File: config.mk
export PLATFORM = ihp-sg13g2
export DESIGN_NAME = ic_refill_streamer
export DESIGN_NICKNAME = d
export VERILOG_FILES = /design/src/rtl/ic_refill_streamer.sv
export SDC_FILE = /design/constraint.sdc
export NUM_CORES = 1
export LEC_CHECK = 0
export ABC_CLOCK_PERIOD_IN_PS = 3300
export BUFFER_PORTS_ARGS = -buffer_cell sg13g2_buf_2
export CELL_PAD_IN_SITES_DETAIL_PLACEMENT = 1
export CELL_PAD_IN_SITES_GLOBAL_PLACEMENT = 1
export CORE_MARGIN = 25
export CORE_UTILIZATION = 52
export DETAILED_ROUTE_END_ITERATION = 16
export HOLD_SLACK_MARGIN = 0.05
export PLACE_DENSITY = 0.85
export SYNTH_ARGS = -nofsm -noshare
export SYNTH_HDL_FRONTEND = slang
export SYNTH_SLANG_ARGS = --single-unit
File: constraint.sdc
create_clock -name clk_i -period 3.3 [get_ports clk_i]
set_input_delay 0.165 -clock clk_i [delete_from_list [all_inputs] [get_ports clk_i]]
set_output_delay 0.165 -clock clk_i [all_outputs]
set_load 0.005 [all_outputs]
File: src/rtl/ic_refill_streamer.sv
// ic_refill_streamer: L2-side responder for instruction-cache line refills.
// On a miss it latches the line base, reads the whole line from backing
// memory into a local buffer, then streams it to the cache as BEATS
// back-to-back 64-bit beats followed by a single cooldown cycle.
module ic_refill_streamer #(
  parameter int B      = 64,
  parameter int ADDR_W = 32
) (
  input  logic              clk_i,
  input  logic              reset_i,
  input  logic              ic_miss_i,
  input  logic [ADDR_W-1:0] ic_miss_addr_i,
  output logic              ic_repl_grant_o,
  output logic [63:0]       rep_word_o,
  output logic              busy_o,
  output logic              mem_req_o,
  output logic [ADDR_W-1:0] mem_addr_o,
  input  logic              mem_ready_i,
  input  logic              mem_rvalid_i,
  input  logic [63:0]       mem_rdata_i
);

  localparam int BEATS = B / 8;
  localparam int BW    = $clog2(BEATS);
  localparam int CW    = BW + 1;

  typedef enum logic [1:0] {IDLE, FILL, STREAM, COOLDOWN} state_t;

  state_t            state, state_nxt;
  logic [CW-1:0]     issue_cnt, resp_cnt;
  logic [BW-1:0]     beat;
  logic [ADDR_W-1:0] base;
  logic [63:0]       line_buf [BEATS];
  logic              issue, take, last_resp;

  // Responses past the end of the line are dropped, so the buffer index
  // never leaves the line.
  assign issue     = mem_req_o && mem_ready_i;
  assign take      = (state == FILL) && mem_rvalid_i && (resp_cnt < CW'(BEATS));
  assign last_resp = take && (resp_cnt == CW'(BEATS - 1));

  // Next-state and output decode; every output defaults to its idle value.
  always_comb begin
    state_nxt       = state;
    ic_repl_grant_o = 1'b0;
    rep_word_o      = '0;
    busy_o          = (state != IDLE);
    mem_req_o       = 1'b0;
    mem_addr_o      = '0;
    case (state)
      IDLE: begin
        if (ic_miss_i) state_nxt = FILL;
      end
      FILL: begin
        mem_req_o = (issue_cnt < CW'(BEATS));
        if (mem_req_o) mem_addr_o = base + (ADDR_W'(issue_cnt) << 3);
        if (last_resp) state_nxt = STREAM;
      end
      STREAM: begin
        ic_repl_grant_o = 1'b1;
        rep_word_o      = line_buf[beat];
        if (beat == BW'(BEATS - 1)) state_nxt = COOLDOWN;
      end
      COOLDOWN: begin
        state_nxt = IDLE;
      end
      default: begin
        state_nxt = IDLE;
      end
    endcase
  end

  // Control state: FSM register and the issue/response/beat counters.
  always_ff @(posedge clk_i) begin
    if (reset_i) begin
      state     <= IDLE;
      issue_cnt <= '0;
      resp_cnt  <= '0;
      beat      <= '0;
    end else begin
      state <= state_nxt;
      if (state == FILL) begin
        if (issue) issue_cnt <= issue_cnt + CW'(1);
        if (take)  resp_cnt  <= resp_cnt + CW'(1);
      end else begin
        issue_cnt <= '0;
        resp_cnt  <= '0;
      end
      if (state == STREAM) beat <= beat + BW'(1);
      else                 beat <= '0;
    end
  end

  // Datapath: line base captured only while idle, buffer filled in response order.
  always_ff @(posedge clk_i) begin
    if (state == IDLE && ic_miss_i) base <= ic_miss_addr_i & ~ADDR_W'(B - 1);
    if (take) line_buf[resp_cnt[BW-1:0]] <= mem_rdata_i;
  end

endmodule

File: ihp-sg13g2_excerpts/config.mk
# Excerpt of ihp-sg13g2/config.mk
# A value set with ?= is a default, which the design's own settings replace.
export DONT_USE_CELLS += \
sg13g2_lgcp_1 \
sg13g2_sighold \
sg13g2_slgcp_1 \
sg13g2_dfrbp_2
export IO_PLACER_V ?= Metal2
export IO_PLACER_H ?= Metal3
export CORE_MARGIN ?= 17.5
export PLACE_DENSITY ?= 0.65
export MIN_ROUTING_LAYER    ?= Metal2
export MAX_ROUTING_LAYER    ?= Metal5
File: ihp-sg13g2_excerpts/tech.lef
# Excerpt of ihp-sg13g2/lef/sg13g2_tech.lef
LAYER Metal1
  TYPE ROUTING ;
  DIRECTION HORIZONTAL ;
  PITCH 0.42 ;
  WIDTH 0.16 ;
END Metal1
LAYER Metal2
  TYPE ROUTING ;
  DIRECTION VERTICAL ;
  PITCH 0.48 ;
  WIDTH 0.20 ;
END Metal2
LAYER Metal3
  TYPE ROUTING ;
  DIRECTION HORIZONTAL ;
  PITCH 0.42 ;
  WIDTH 0.20 ;
END Metal3
LAYER Metal4
  TYPE ROUTING ;
  DIRECTION VERTICAL ;
  PITCH 0.48 ;
  WIDTH 0.20 ;
END Metal4
LAYER Metal5
  TYPE ROUTING ;
  DIRECTION HORIZONTAL ;
  PITCH 0.42 ;
  WIDTH 0.20 ;
END Metal5
# Excerpt of ihp-sg13g2/lef/sg13g2_stdcell.lef
SITE CoreSite
  CLASS CORE ;
  SIZE 0.48 BY 3.78 ;
END CoreSite
File: ihp-sg13g2_excerpts/setRC.tcl
# Excerpt of ihp-sg13g2/setRC.tcl
# Resistance in kohm and capacitance in pF, per um of wire. Final timing uses extracted values instead.
set_layer_rc -layer Metal2 -resistance 2.53519E-03 -capacitance 1.69121E-04
set_layer_rc -layer Metal3 -resistance 1.54329E-03 -capacitance 1.82832E-04
set_layer_rc -layer Metal4 -resistance 6.31424E-04 -capacitance 1.66454E-04
set_layer_rc -layer Metal5 -resistance 6.84051E-04 -capacitance 8.57431E-05
set_wire_rc -signal -resistance 2.07259E-03 -capacitance 1.73072E-04
set_wire_rc -clock -resistance 2.48603E-03 -capacitance 1.44812E-04
File: ihp-sg13g2_excerpts/cells.lib
/* Parts of the Liberty data used for synthesis and timing (excerpt, values as in the source). It
   holds, for a selection of cell families, the type with the most total area after synthesis (run
   1). It also covers part of the worst setup path after layout (run 1). Some of that path's arcs
   have their delay table, in full. Other cells, attributes and tables are omitted. */
/* ihp-sg13g2/lib/sg13g2_stdcell_typ_1p20V_25C.lib */
library (sg13g2_stdcell_typ_1p20V_25C) {
  delay_model : table_lookup;
  capacitive_load_unit (1,pf);
  leakage_power_unit : "1pW";
  time_unit : "1ns";
  voltage_unit : "1V";
  input_threshold_pct_fall : 50;
  input_threshold_pct_rise : 50;
  nom_temperature : 25;
  nom_voltage : 1.2;
  output_threshold_pct_fall : 50;
  output_threshold_pct_rise : 50;
  slew_lower_threshold_pct_fall : 20;
  slew_lower_threshold_pct_rise : 20;
  slew_upper_threshold_pct_fall : 80;
  slew_upper_threshold_pct_rise : 80;
  operating_conditions (sg13g2_stdcell_typ_1p20V_25C) {
    process : 1;
    temperature : 25;
    voltage : 1.2;
  }
  lu_table_template (TIMING_DELAY_7x7ds1) {
    variable_1 : input_net_transition;
    variable_2 : total_output_net_capacitance;
  }
  cell (sg13g2_buf_1) {
    area : 7.2576;
    pin (X) {
      direction : "output";
      function : "A";
      timing () {
        related_pin : "A";
        timing_sense : positive_unate;
        timing_type : combinational;
        cell_rise (TIMING_DELAY_7x7ds1) {
          index_1 ("0.0186, 0.0966, 0.174, 0.3294, 0.6408, 1.263, 2.5074");
          index_2 ("0.001, 0.0234, 0.039, 0.0648, 0.108, 0.18, 0.3");
          values ( \
            "0.0497009, 0.115315, 0.158891, 0.230819, 0.350969, 0.551218, 0.884669", \
            "0.0829743, 0.149228, 0.192875, 0.26469, 0.385024, 0.585176, 0.91895", \
            "0.103788, 0.170779, 0.214343, 0.286279, 0.406452, 0.606907, 0.940268", \
            "0.132908, 0.202704, 0.246186, 0.317797, 0.437829, 0.63809, 0.971759", \
            "0.172056, 0.249008, 0.292117, 0.363637, 0.483223, 0.683356, 1.01661", \
            "0.224761, 0.315172, 0.358203, 0.429152, 0.5489, 0.747993, 1.08054", \
            "0.295565, 0.406667, 0.45348, 0.525325, 0.64542, 0.845755, 1.1786" \
          );
        }
      }
    }
    pin (A) {
      direction : "input";
      capacitance : 0.00226339;
      rise_capacitance : 0.00229273;
      fall_capacitance : 0.00223405;
    }
  }
  cell (sg13g2_buf_8) {
    area : 23.5872;
    cell_leakage_power : 692.69;
    pin (X) {
      direction : "output";
      function : "A";
    }
    pin (A) {
      direction : "input";
      capacitance : 0.00856578;
      rise_capacitance : 0.00870885;
      fall_capacitance : 0.00842272;
    }
  }
  cell (sg13g2_dfrbpq_1) {
    area : 48.9888;
    cell_leakage_power : 510.516;
    pin (Q) {
      direction : "output";
      function : "IQ";
    }
    pin (CLK) {
      direction : "input";
      capacitance : 0.00276968;
      rise_capacitance : 0.00296935;
      fall_capacitance : 0.00253673;
    }
    pin (D) {
      direction : "input";
      capacitance : 0.00141962;
      rise_capacitance : 0.00140953;
      fall_capacitance : 0.00142972;
    }
    pin (RESET_B) {
      direction : "input";
      capacitance : 0.00508666;
      rise_capacitance : 0.00509659;
      fall_capacitance : 0.00507838;
    }
    ff (IQ,IQN) {
      clear : "RESET_B'";
      clocked_on : "CLK";
      next_state : "D";
    }
  }
  cell (sg13g2_mux2_1) {
    area : 18.144;
    cell_leakage_power : 246.339;
    pin (X) {
      direction : "output";
      function : "(!S*A0)+(S*A1)";
    }
    pin (A0) {
      direction : "input";
      capacitance : 0.00278055;
      rise_capacitance : 0.00282301;
      fall_capacitance : 0.00273808;
    }
    pin (A1) {
      direction : "input";
      capacitance : 0.00288461;
      rise_capacitance : 0.0029269;
      fall_capacitance : 0.00284232;
    }
    pin (S) {
      direction : "input";
      capacitance : 0.00505031;
      rise_capacitance : 0.00509659;
      fall_capacitance : 0.00500403;
    }
  }
  cell (sg13g2_nor3_1) {
    area : 9.072;
    cell_leakage_power : 95.0841;
    pin (Y) {
      direction : "output";
      function : "!(A+B+C)";
      timing () {
        related_pin : "B";
        timing_sense : negative_unate;
        timing_type : combinational;
        cell_fall (TIMING_DELAY_7x7ds1) {
          index_1 ("0.0186, 0.0966, 0.174, 0.3294, 0.6408, 1.263, 2.5074");
          index_2 ("0.001, 0.0234, 0.039, 0.0648, 0.108, 0.18, 0.3");
          values ( \
            "0.0273602, 0.0768107, 0.110157, 0.165141, 0.257053, 0.410222, 0.665257", \
            "0.0555303, 0.123415, 0.159222, 0.215354, 0.307246, 0.460181, 0.715334", \
            "0.071386, 0.158705, 0.200644, 0.26168, 0.356224, 0.509528, 0.764505", \
            "0.0924749, 0.211859, 0.265388, 0.339547, 0.445844, 0.605727, 0.861685", \
            "0.12004, 0.28928, 0.362413, 0.460102, 0.592818, 0.779161, 1.054", \
            "0.152371, 0.3957, 0.500718, 0.635132, 0.816247, 1.05449, 1.38434", \
            "0.185397, 0.52852, 0.68235, 0.879703, 1.13179, 1.46298, 1.8961" \
          );
        }
      }
    }
    pin (A) {
      direction : "input";
      capacitance : 0.00301098;
      rise_capacitance : 0.00297013;
      fall_capacitance : 0.00305182;
    }
    pin (B) {
      direction : "input";
      capacitance : 0.00302226;
      rise_capacitance : 0.00301265;
      fall_capacitance : 0.00303188;
    }
    pin (C) {
      direction : "input";
      capacitance : 0.00289876;
      rise_capacitance : 0.00297618;
      fall_capacitance : 0.00282134;
    }
  }
  cell (sg13g2_o21ai_1) {
    area : 9.072;
    cell_leakage_power : 126.64;
    pin (Y) {
      direction : "output";
      function : "!((A1+A2)*B1)";
    }
    pin (A1) {
      direction : "input";
      capacitance : 0.00337155;
      rise_capacitance : 0.00346418;
      fall_capacitance : 0.00327892;
    }
    pin (A2) {
      direction : "input";
      capacitance : 0.0033406;
      rise_capacitance : 0.00352754;
      fall_capacitance : 0.00315366;
    }
    pin (B1) {
      direction : "input";
      capacitance : 0.00320963;
      rise_capacitance : 0.00329962;
      fall_capacitance : 0.00311964;
    }
  }
}
* Word-level counts from Yosys, hierarchy flattened *
Memory sizes are Yosys's and may differ from the RTL's. A register that Yosys moved wholly into a read port is not among the register bits.
Cells that the tools add are included.

storage, ports and cells
  bits in registers = 39
  bits in writable memories = 512
  bits of input ports = 101
  word-level logic and storage cells = 44
  memories kept = 1

operators by class
  $add $sub $neg = 4
  order comparisons = 2
  equality and inequality tests = 8
  multiplexer cells = 12
  bitwise gates (word level) = 2
  reductions and logical operators = 10

memory list
  memory    depth  bits a word  read ports  clocked after Yosys merged registers in  write ports  line  source
  line_buf  8      64           1           1                                        1            33    logic [63:0] line_buf [BEATS];

operators by type and width
  operator             count
  $mux 32              2
  $mux 64              1
  $add 32x7->32        1
  $add 4x1->4 const B  2
  $lt 4x4->1 const B   2
  $pmux 2 s4           1
  $mux 2               3
  $ne 2x2->1 const B   3
  $logic_and 1x1->1    5
  $eq 2x2->1 const B   2
  $eq 4x3->1 const B   1
  $mux 1               4
  $reduce_or 2->1      2
  $add 3x1->3 const B  1
  $eq 3x3->1 const B   1
  $mux 3               1
  $reduce_and 3->1     1
  $eq 2x1->1 const B   1
  $logic_not 2->1      1
  $not 1->1            2
  $reduce_bool 2->1    1

* Longest topological paths before layout *
Gate-level depths: netlist (run 1).

  word-level depth = 6
  depth in mapped cells = 9
  gate-level depth less buffers = 4

* Worst setup path before layout (run 1) *
No wires, ideal clock.

  path kind = reg2reg
  from = register state[0]
  to = memory line_buf[4][10]
  data arrival time = 1.045 ns
  slack = 2.137 ns
  cell stages (with the launch flop) = 9
  clock period less this slack = 1.163 ns
  cell sequence = dfrbpq_1 buf_8 nor2b_2 and3_2 buf_8 nand3_1 buf_8 buf_16 mux2_1

on the way
  cells in the longest elaborated chain, start to end = 5

ends and longest elaborated chain
  element                          line  source
  from (decl)                      29    state_t state, state_nxt;
  from (signal assigned)           81    state <= state_nxt;
  $eq 2x1->1                       39    assign take = (state == FILL) && mem_rvalid_i && (resp_cnt < CW'(BEATS));
  $logic_and 1x1->1 (2 in series)  39
  $mux 1                           97    if (take) line_buf[resp_cnt[BW-1:0]] <= mem_rdata_i;
  $mux 1 (implied by the code)     97
  to (decl)                        33

No other way between the ends.

* Cells and area after synthesis (run 1), for the excerpt's cell types *
instances and area
  cell                           count  area (um^2)
  dfrbpq_1                       551    26992.8
  mux2_1                         730    13245.1
  o21ai_1                        128    1161.2
  buf_8                          39     919.9
  buf_1                          99     718.5
  nor3_1                         71     644.1
  types not in the excerpt (26)  419    4296.5
  total                          2037   47978.2

* Worst setup path after layout (run 1), arc by arc *
With extracted wires. A load is pins plus wire; the timer also models wire resistance, so a delay can differ from the table's value at that load.

start of the path
  path kind = reg2out
  clock arrival at the launching flip-flop = 0.3376 ns

arc by arc
  cell      arc       edges         input wire delay (ns)  slew at the input (ns)  output load (pF)  cell delay (ns)  arrival at the output (ns)
  dfrbpq_1  CLK to Q  rise to fall  0.0000                 0.0238                  0.0348            0.2367           0.5743
  nor2_1    A to Y    fall to rise  0.0002                 0.1117                  0.0564            0.3993           0.9738
  buf_1     A to X    rise to rise  0.0004                 0.4700                  0.0582            0.3196           1.2938
  buf_1     A to X    rise to rise  0.0007                 0.2424                  0.0531            0.2665           1.5610
  buf_1     A to X    rise to rise  0.0017                 0.2212                  0.0361            0.2154           1.7781
  nand3_1   A to Y    rise to fall  0.0004                 0.1534                  0.0050            0.1102           1.8887
  o21ai_1   B1 to Y   fall to rise  0.0000                 0.0850                  0.0048            0.0626           1.9514
  nor3_1    B to Y    rise to fall  0.0000                 0.0941                  0.0215            0.1159           2.0673
  buf_2     A to X    fall to fall  0.0007                 0.0883                  0.0112            0.1074           2.1754

end of the path
  data arrival time = 2.1756 ns
  required time = 3.1350 ns
  slack = 0.9594 ns

==> results of run 1 <==
metrics by stage:
step / setup slack (ps) / util / cell area [µm²] / total power (µW)
after detailed placement: 1020 / 0.576 / 52100 / 10600
after global routing: 681 / 0.639 / 57800 / 17300
after CTS: 858 / 0.638 / 57700 / 16900
after global placement: 1120 / 0.576 / 52100 / 10500
after floorplan: 2140 / - / 52000 / 10300
final: 959 / 0.639 / 57800 / 16900
cell families after synthesis:
logic type                after synthesis
muxes                                 730
DFF                                   551
and+or+nand+nor                       392
buffers and inverters                 222
AOI/OAI and AO/OA                     132
xor gates and xnor gates                8
other                                   2
path summary, 6_finish.rpt:
path | start | end | slack [ps] | depth (start not counted)
worst max-delay path | beat[0] | rep_word_o[47] | 960 | 8
worst max register to register | resp_cnt[3] | line_buf[1][16] | 1160 | 6
worst min-delay path | mem_rdata_i[59] | line_buf[4][59] | 100 | 2
worst min register to register | resp_cnt[3] | resp_cnt[3] | 290 | 2
critical path, cell delays in order (launching register included):
cell      delay [ps]
dfrbpq_1         240
nor2_1           400
buf_1            320
buf_1            270
buf_1            220
nand3_1          110
o21ai_1           60
nor3_1           120
buf_2            110
placed cells by master (no fill, tap or decap):
cell type / count
nor2b_1: 1
buf_4: 1
mux2_1: 730
nand3b_1: 1
tiehi: 551
dfrbpq_1: 551
a21o_1: 1
or2_1: 2
nand4_1: 1
nor2b_2: 1
nor4_1: 2
inv_2: 3
inv_1: 6
nor3_1: 71
xnor2_1: 7
o21ai_1: 128
xor2_1: 1
buf_16: 97
buf_8: 1
nor2_2: 1
nor2_1: 74
buf_2: 202
buf_1: 179
nand2b_2: 1
nand3_1: 67
dlygate4sd3_1: 75
nor3_2: 3
a21oi_1: 3
tielo: 3
nand2_1: 70
nand2b_1: 68
and3_2: 1
and2_1: 28
metal layers:
| metal | vias to the layer above | global-route usage | wire length (µm) |
|---|---|---|---|
| Metal1 | 8752 | - | - |
| Metal2 | 7822 | 0.247 | 53500 |
| Metal3 | 129 | 0.150 | 39700 |
| Metal4 | 2 | 0.000366 | 819 |
| Metal5 | - | 0 | 14 |
power breakdown:
part	internal [µW]	switching [µW]	total, µW
Sequential	9580	150	9730
Clock	4260	2060	6330
Combinational	456	402	859
Total	14300	2620	16900
registers in the layout, summed over array words and instances, names as in the netlist:
signal	cells
base	26
beat	3
issue_cnt	4
line_buf	512
resp_cnt	4
state	2
area by class of cell:
type | instances | share of cell area
Sequential cell | 551 | 0.467
Timing Repair Buffer | 458 | 0.0761
Tie cell | 554 | 0.0696
Clock inverter | 1 | 0.0000942
Multi-Input combinational cell | 1262 | 0.310
Clock buffer | 97 | 0.0762
Inverter | 8 | 0.000848
==> results.md, run 1 <==
* Fmax at 0.427 GHz
* Tapcell count at 0
* Violated checks: fanout limit
* Mapped Cells at 2,037
* Num ports at 200
* P&R area growth vs syn at 20.4%
* Htree depth at 4
* Mux contribution to synthesized area at 0.276
* Worst-Skew Late Latency at 340 ps
* Multi-input combinational cell area at 17,900 µm²
* Worst Hold Class: in2reg
* Full die area at 125,000 µm²
* TNS Setup at 0 ps
* FF+latch count, synth at 551
* Most frequent cell after synthesis: mux2_1
* Area of the core at 90,400 µm²
* Post-Place Cells at 2,758
* Reg area at 27,000 µm²
* Compound-gate portion of the synthesized area at 0.0250
* Status: complete, but fails checks
* Max-fanout violation count at 1
* Post-Syn Area at 48,000 µm²
* Remaining antenna violation count at 0
* Pleak at 2.19 µW
* RSZ-0062 raised after global routing: false
* Final non-filler cell total at 2,931
* Initial Utilization at 0.530
* Distinct cell type count after synthesis at 32
* Clk_skew at 15.2 ps
* Die Y at 354 µm
* Largest net degree at the start of global routing at 17
* GRT Overall Usage at 0.0968
* DRC viols at 0
* GR Overflow Total at 0
* Reg clk slew, reported paths at 20 ps
* Routed wire per std cell at 32.1 µm
* Clk sinks at 551
* Max-slew headroom at 0.753
* Crit. End Element: primary output
* Xor-xnor portion of the synthesized cell area at 0.00242
* Final setup viols at 0
* Site Rows at 79
* # Post-CTS Setup Buffers at 0
* Sequential share of the synthesized area at 0.563
* Largest fanout on the critical path at 8
* Worst slew pin tran at 620 ps
* Ant diodes at 0
* Commonest cells in the netlist: mux2_1, dfrbpq_1, o21ai_1, buf_1, nor2_1
* Detailed Place HPWL at 68,800 µm
* WP data arrival at 2180 ps
* Ys flop type: dfrbpq_1
* Fin crit share at 0.709
* Kind of critical path: reg2out
* Starting DRT DRC Count at 708
* Via count at 16,700
* Port-buffer cells at 190
* Worst vdd ir at 3.50 mV
* Initial DRT Pass Iterations at 4
* Max-Cap Viols at 0
* Root Buffer: buf_16
* Largest family of logic cells by synthesized area: multiplexers
* Hold_buf cts at 73
* Biggest area consumer among synthesized cells: dfrbpq_1
* First-pass GRT wire length at 144,000 µm
* Setup crit start kind: register
* Initial antenna violation count at 1
* Layout cell share with drive strength beyond 1 at 0.106
* YS warnings at 1
* PD cells at 293 nW/µm²
* CTS tree: built
* Post-synthesis simple-gate area fraction at 0.0696
* Final Slew Violations at 0
* Min Hold Slack at 97.5 ps
* Final RePlAce weighted congestion at 0.501
* Num CTS Buffers at 86
* DIE WIDTH at 354 µm
* Final WL at 94,000 µm
* Top cells by area, synth: dfrbpq_1, mux2_1, o21ai_1
* Synth top area share at 0.563
* FILL cells at 5,070
* Tmin final at 2340 ps
* Deepest clock path buffer count at 3
* Post_cts resized at 0
* Fin nets at 3,022
* CP Data Required Time at 3130 ps
* DR vias/cell at 5.70
* Mean Syn Cell Area at 23.6 µm²
* Vias in the first global route at 19,100
* Fin. Hold Viols at 0
Power figures use the tool's default switching activity.
==> run 2: changes to the inputs <==
==> config.mk (replaced) <==
export PLATFORM = ihp-sg13g2
export DESIGN_NAME = ic_refill_streamer
export DESIGN_NICKNAME = d
export VERILOG_FILES = /design/src/rtl/ic_refill_streamer.sv
export SDC_FILE = /design/constraint.sdc
export NUM_CORES = 1
export LEC_CHECK = 0
export ABC_CLOCK_PERIOD_IN_PS = 2000
export BUFFER_PORTS_ARGS = -buffer_cell sg13g2_buf_2
export CELL_PAD_IN_SITES_DETAIL_PLACEMENT = 1
export CELL_PAD_IN_SITES_GLOBAL_PLACEMENT = 1
export CORE_MARGIN = 25
export CORE_UTILIZATION = 46
export DETAILED_ROUTE_END_ITERATION = 16
export HOLD_SLACK_MARGIN = 0.05
export PLACE_DENSITY = 0.8
export SYNTH_ARGS = -nofsm -noshare
export SYNTH_HDL_FRONTEND = slang
export SYNTH_SLANG_ARGS = --single-unit
==> constraint.sdc (replaced) <==
create_clock -name clk_i -period 2 [get_ports clk_i]
set_input_delay 0.1 -clock clk_i [delete_from_list [all_inputs] [get_ports clk_i]]
set_output_delay 0.1 -clock clk_i [all_outputs]
set_load 0.005 [all_outputs]
==> run 2 against run 1 <==
Against the previous run:
- the run still ends with fanout limit unresolved
- utilization shrank 7.2 points
- register-to-register slack lost 900 ps
- worst hold slack improved by 6.1 ps
- clock power up 64%
- critical path type unchanged
- flip-flop and latch count stayed put
- global-route usage decreased by 0.74 points
- clock skew fell by 4.2 ps
==> results.md, run 2 (same netlist as run 1, synthesis figures left out) <==
* Die Y at 373 µm (+5.4%)
* Reg clk slew, reported paths at 20 ps (about the same)
* Area of the core at 103,000 µm² (+14%)
* Fin. Hold Viols at 0 (unchanged)
* DIE WIDTH at 373 µm (+5.4%)
* Final setup viols at 0 (unchanged)
* Crit-path cells: nor2_1 > buf_2 > buf_1 > buf_1 > nand3_1 > o21ai_1 > nor3_1 > buf_2
* Worst Hold Class: in2reg
* Worst vdd ir at 10.5 mV (+200%)
* Site Rows at 85 (+7.6%)
* P_int at 23,600 µW (+65%)
* Fin nets at 3,067 (+1.5%)
* DRC viols at 0 (unchanged)
* Final RePlAce weighted congestion at 0.529 (+5.7%)
* GR Overflow Total at 0 (unchanged)
* Worst slew pin tran at 327 ps (-293 ps)
* Starting DRT DRC Count at 604 (-15%)
* RSZ-0062 raised after global routing: false
* WP data arrival at 1690 ps (-490 ps)
* Clk_skew at 11.0 ps (-4.18 ps)
* DR vias/cell at 5.63 (-1.1%)
* GR Layer Usage Metal2 at 0.224 (-0.0228)
* Pleak at 2.97 µW (+35%)
* Status: complete, but fails checks
* Worst-Skew Late Latency at 340 ps (about the same)
* Via count at 16,800 (+0.37%)
* Setup crit start kind: register
* Largest net degree at the start of global routing at 17 (unchanged)
* Kind of critical path: reg2out
* Post-Place Cells at 2,785 (+0.98%)
* PD cells at 476 nW/µm² (+62%)
* CTS tree: built
* Remaining antenna violation count at 0 (unchanged)
* Metal3 usage at 0.141 (-0.00825)
* First-pass GRT wire length at 145,000 µm (+1.0%)
* GRT Overall Usage at 0.0894 (-0.00740)
* FILL cells at 6,098 (+20%)
* Num ports at 200 (unchanged)
* Reg power frac at 0.575 (about the same)
* Max-slew headroom at 0.869 (+0.117)
* Fin crit share at 0.895
* Full die area at 139,000 µm² (+11%)
* Max-Cap Viols at 0 (unchanged)
* Most frequent cells in the layout: mux2_1, dfrbpq_1, tiehi, buf_2, buf_1
* Tapcell count at 0 (unchanged)
* Ant diodes at 0 (unchanged)
* Clk network pwr share at 0.374 (about the same)
* Grt Metal4 use at 0.000305 (-0.0000616)
* Number of flip-flops in the largest register at 512 (unchanged)
* Violated checks: fanout limit
* Logic pwr share at 0.051 (about the same)
* Slowest-stage cell, CP: dfrbpq_1
* P&R area growth vs syn at 22.3%
* Most common cell after layout, fill and taps aside: mux2_1
* Max-fanout violation count at 1 (unchanged)
* Detailed Place HPWL at 69,400 µm (+0.82%)
* Final Slew Violations at 0 (unchanged)
* Clk sinks at 551 (unchanged)
* TNS Setup at 0 ps (unchanged)
* Initial Utilization at 0.464 (-0.0668)
* Root Buffer: buf_16
* Htree depth at 4 (unchanged)
* Deepest clock path buffer count at 3 (unchanged)
* Final WL at 94,700 µm (+0.70%)
* Num CTS Buffers at 86 (unchanged)
* Port-buffer cells at 190 (unchanged)
* Largest fanout on the critical path at 8 (unchanged)
* Fmax at 0.559 GHz
* Layout cell share with drive strength beyond 1 at 0.125 (+0.0189)
* Crit. End Element: primary output
* Pwr Total at 27,900 µW (+65%)
* Sw Ratio at 0.154 (-0.000668)
* CP Data Required Time at 1900 ps (-1230 ps)
* Tmin final at 1790 ps
* Initial DRT Pass Iterations at 4 (unchanged)
* Final non-filler cell total at 2,976 (+1.5%)
* Crit-path max cell delay at 240 ps (-160 ps)
* Initial antenna violation count at 0 (-1)
* Gr busiest metal: Metal2
* Routed wire per std cell at 31.8 µm (-0.82%)
* Vias in the first global route at 19,100 (+0.41%)
* Net switching power at 4300 µW (+64%)
* # Post-CTS Setup Buffers at 0 (unchanged)
[run 2: power by group through the flow]
stage	sequential [µW]	combinational, µW	clock (µW)
after CTS	16000	1410	10500
after global routing	16100	1590	10900
after detailed placement	16200	1280	0
after floorplan	16100	1010	0
final	16000	1440	10400
after global placement	16100	1230	0
[run 2: what timing repair did]
| item | 4_1_cts | 5_1_grt |
|---|---|---|
| gates resized for setup | 0 | 8 |
| hold endpoints to repair | 547 | 0 |
| endpoints found under the setup margin | 0 | 25 |
| hold buffers | 93 | 0 |
[run 2: path summary, 6_finish.rpt]
kind,from,end,slack [ps],cells after the start
worst max-delay path,beat[0],rep_word_o[19],210,8
worst min-delay path,mem_rvalid_i,resp_cnt[0],100,4
worst max register to register,state[0],line_buf[1][20],260,6
worst min register to register,resp_cnt[3],resp_cnt[3],290,2
[run 2: metal layers]
| layer | routed length, µm | vias up |
|---|---|---|
| Metal1 | - | 8845 |
| Metal2 | 53500 | 7832 |
| Metal3 | 40500 | 90 |
| Metal4 | 694 | 0 |
| Metal5 | 0 | - |
[run 2: critical path, delay by kind of cell, from the launching register on]
kind            cells  cell delay [ps]
compound gates      1              120
buf+inv             4              670
simple gates        3              330
flops               1              240
[run 2: metrics by stage]
stage / hold slack (ps) / worst slack [ps] / util / cell area (µm²)
3_5_place_dp: 276 / 233 / 0.509 / 52700
5_1_grt: 79.4 / 16.7 / 0.567 / 58700
3_3_place_gp: 265 / 354 / 0.509 / 52700
4_1_cts: 64.6 / 21.8 / 0.567 / 58600
6_report: 104 / 210 / 0.567 / 58700
2_1_floorplan: 231 / 837 / - / 52000
[run 2: final cells by class]
type,count,area (µm²),share of cell area
timing repair buffer,503,5280,0.0900
multi-input combinational,1262,17900,0.305
sequential,551,27000,0.460
clock inverter,1,5.44,0.0000928
clock buffer,97,4400,0.0750
inverter,8,52.6,0.000897
tie,554,4020,0.0685
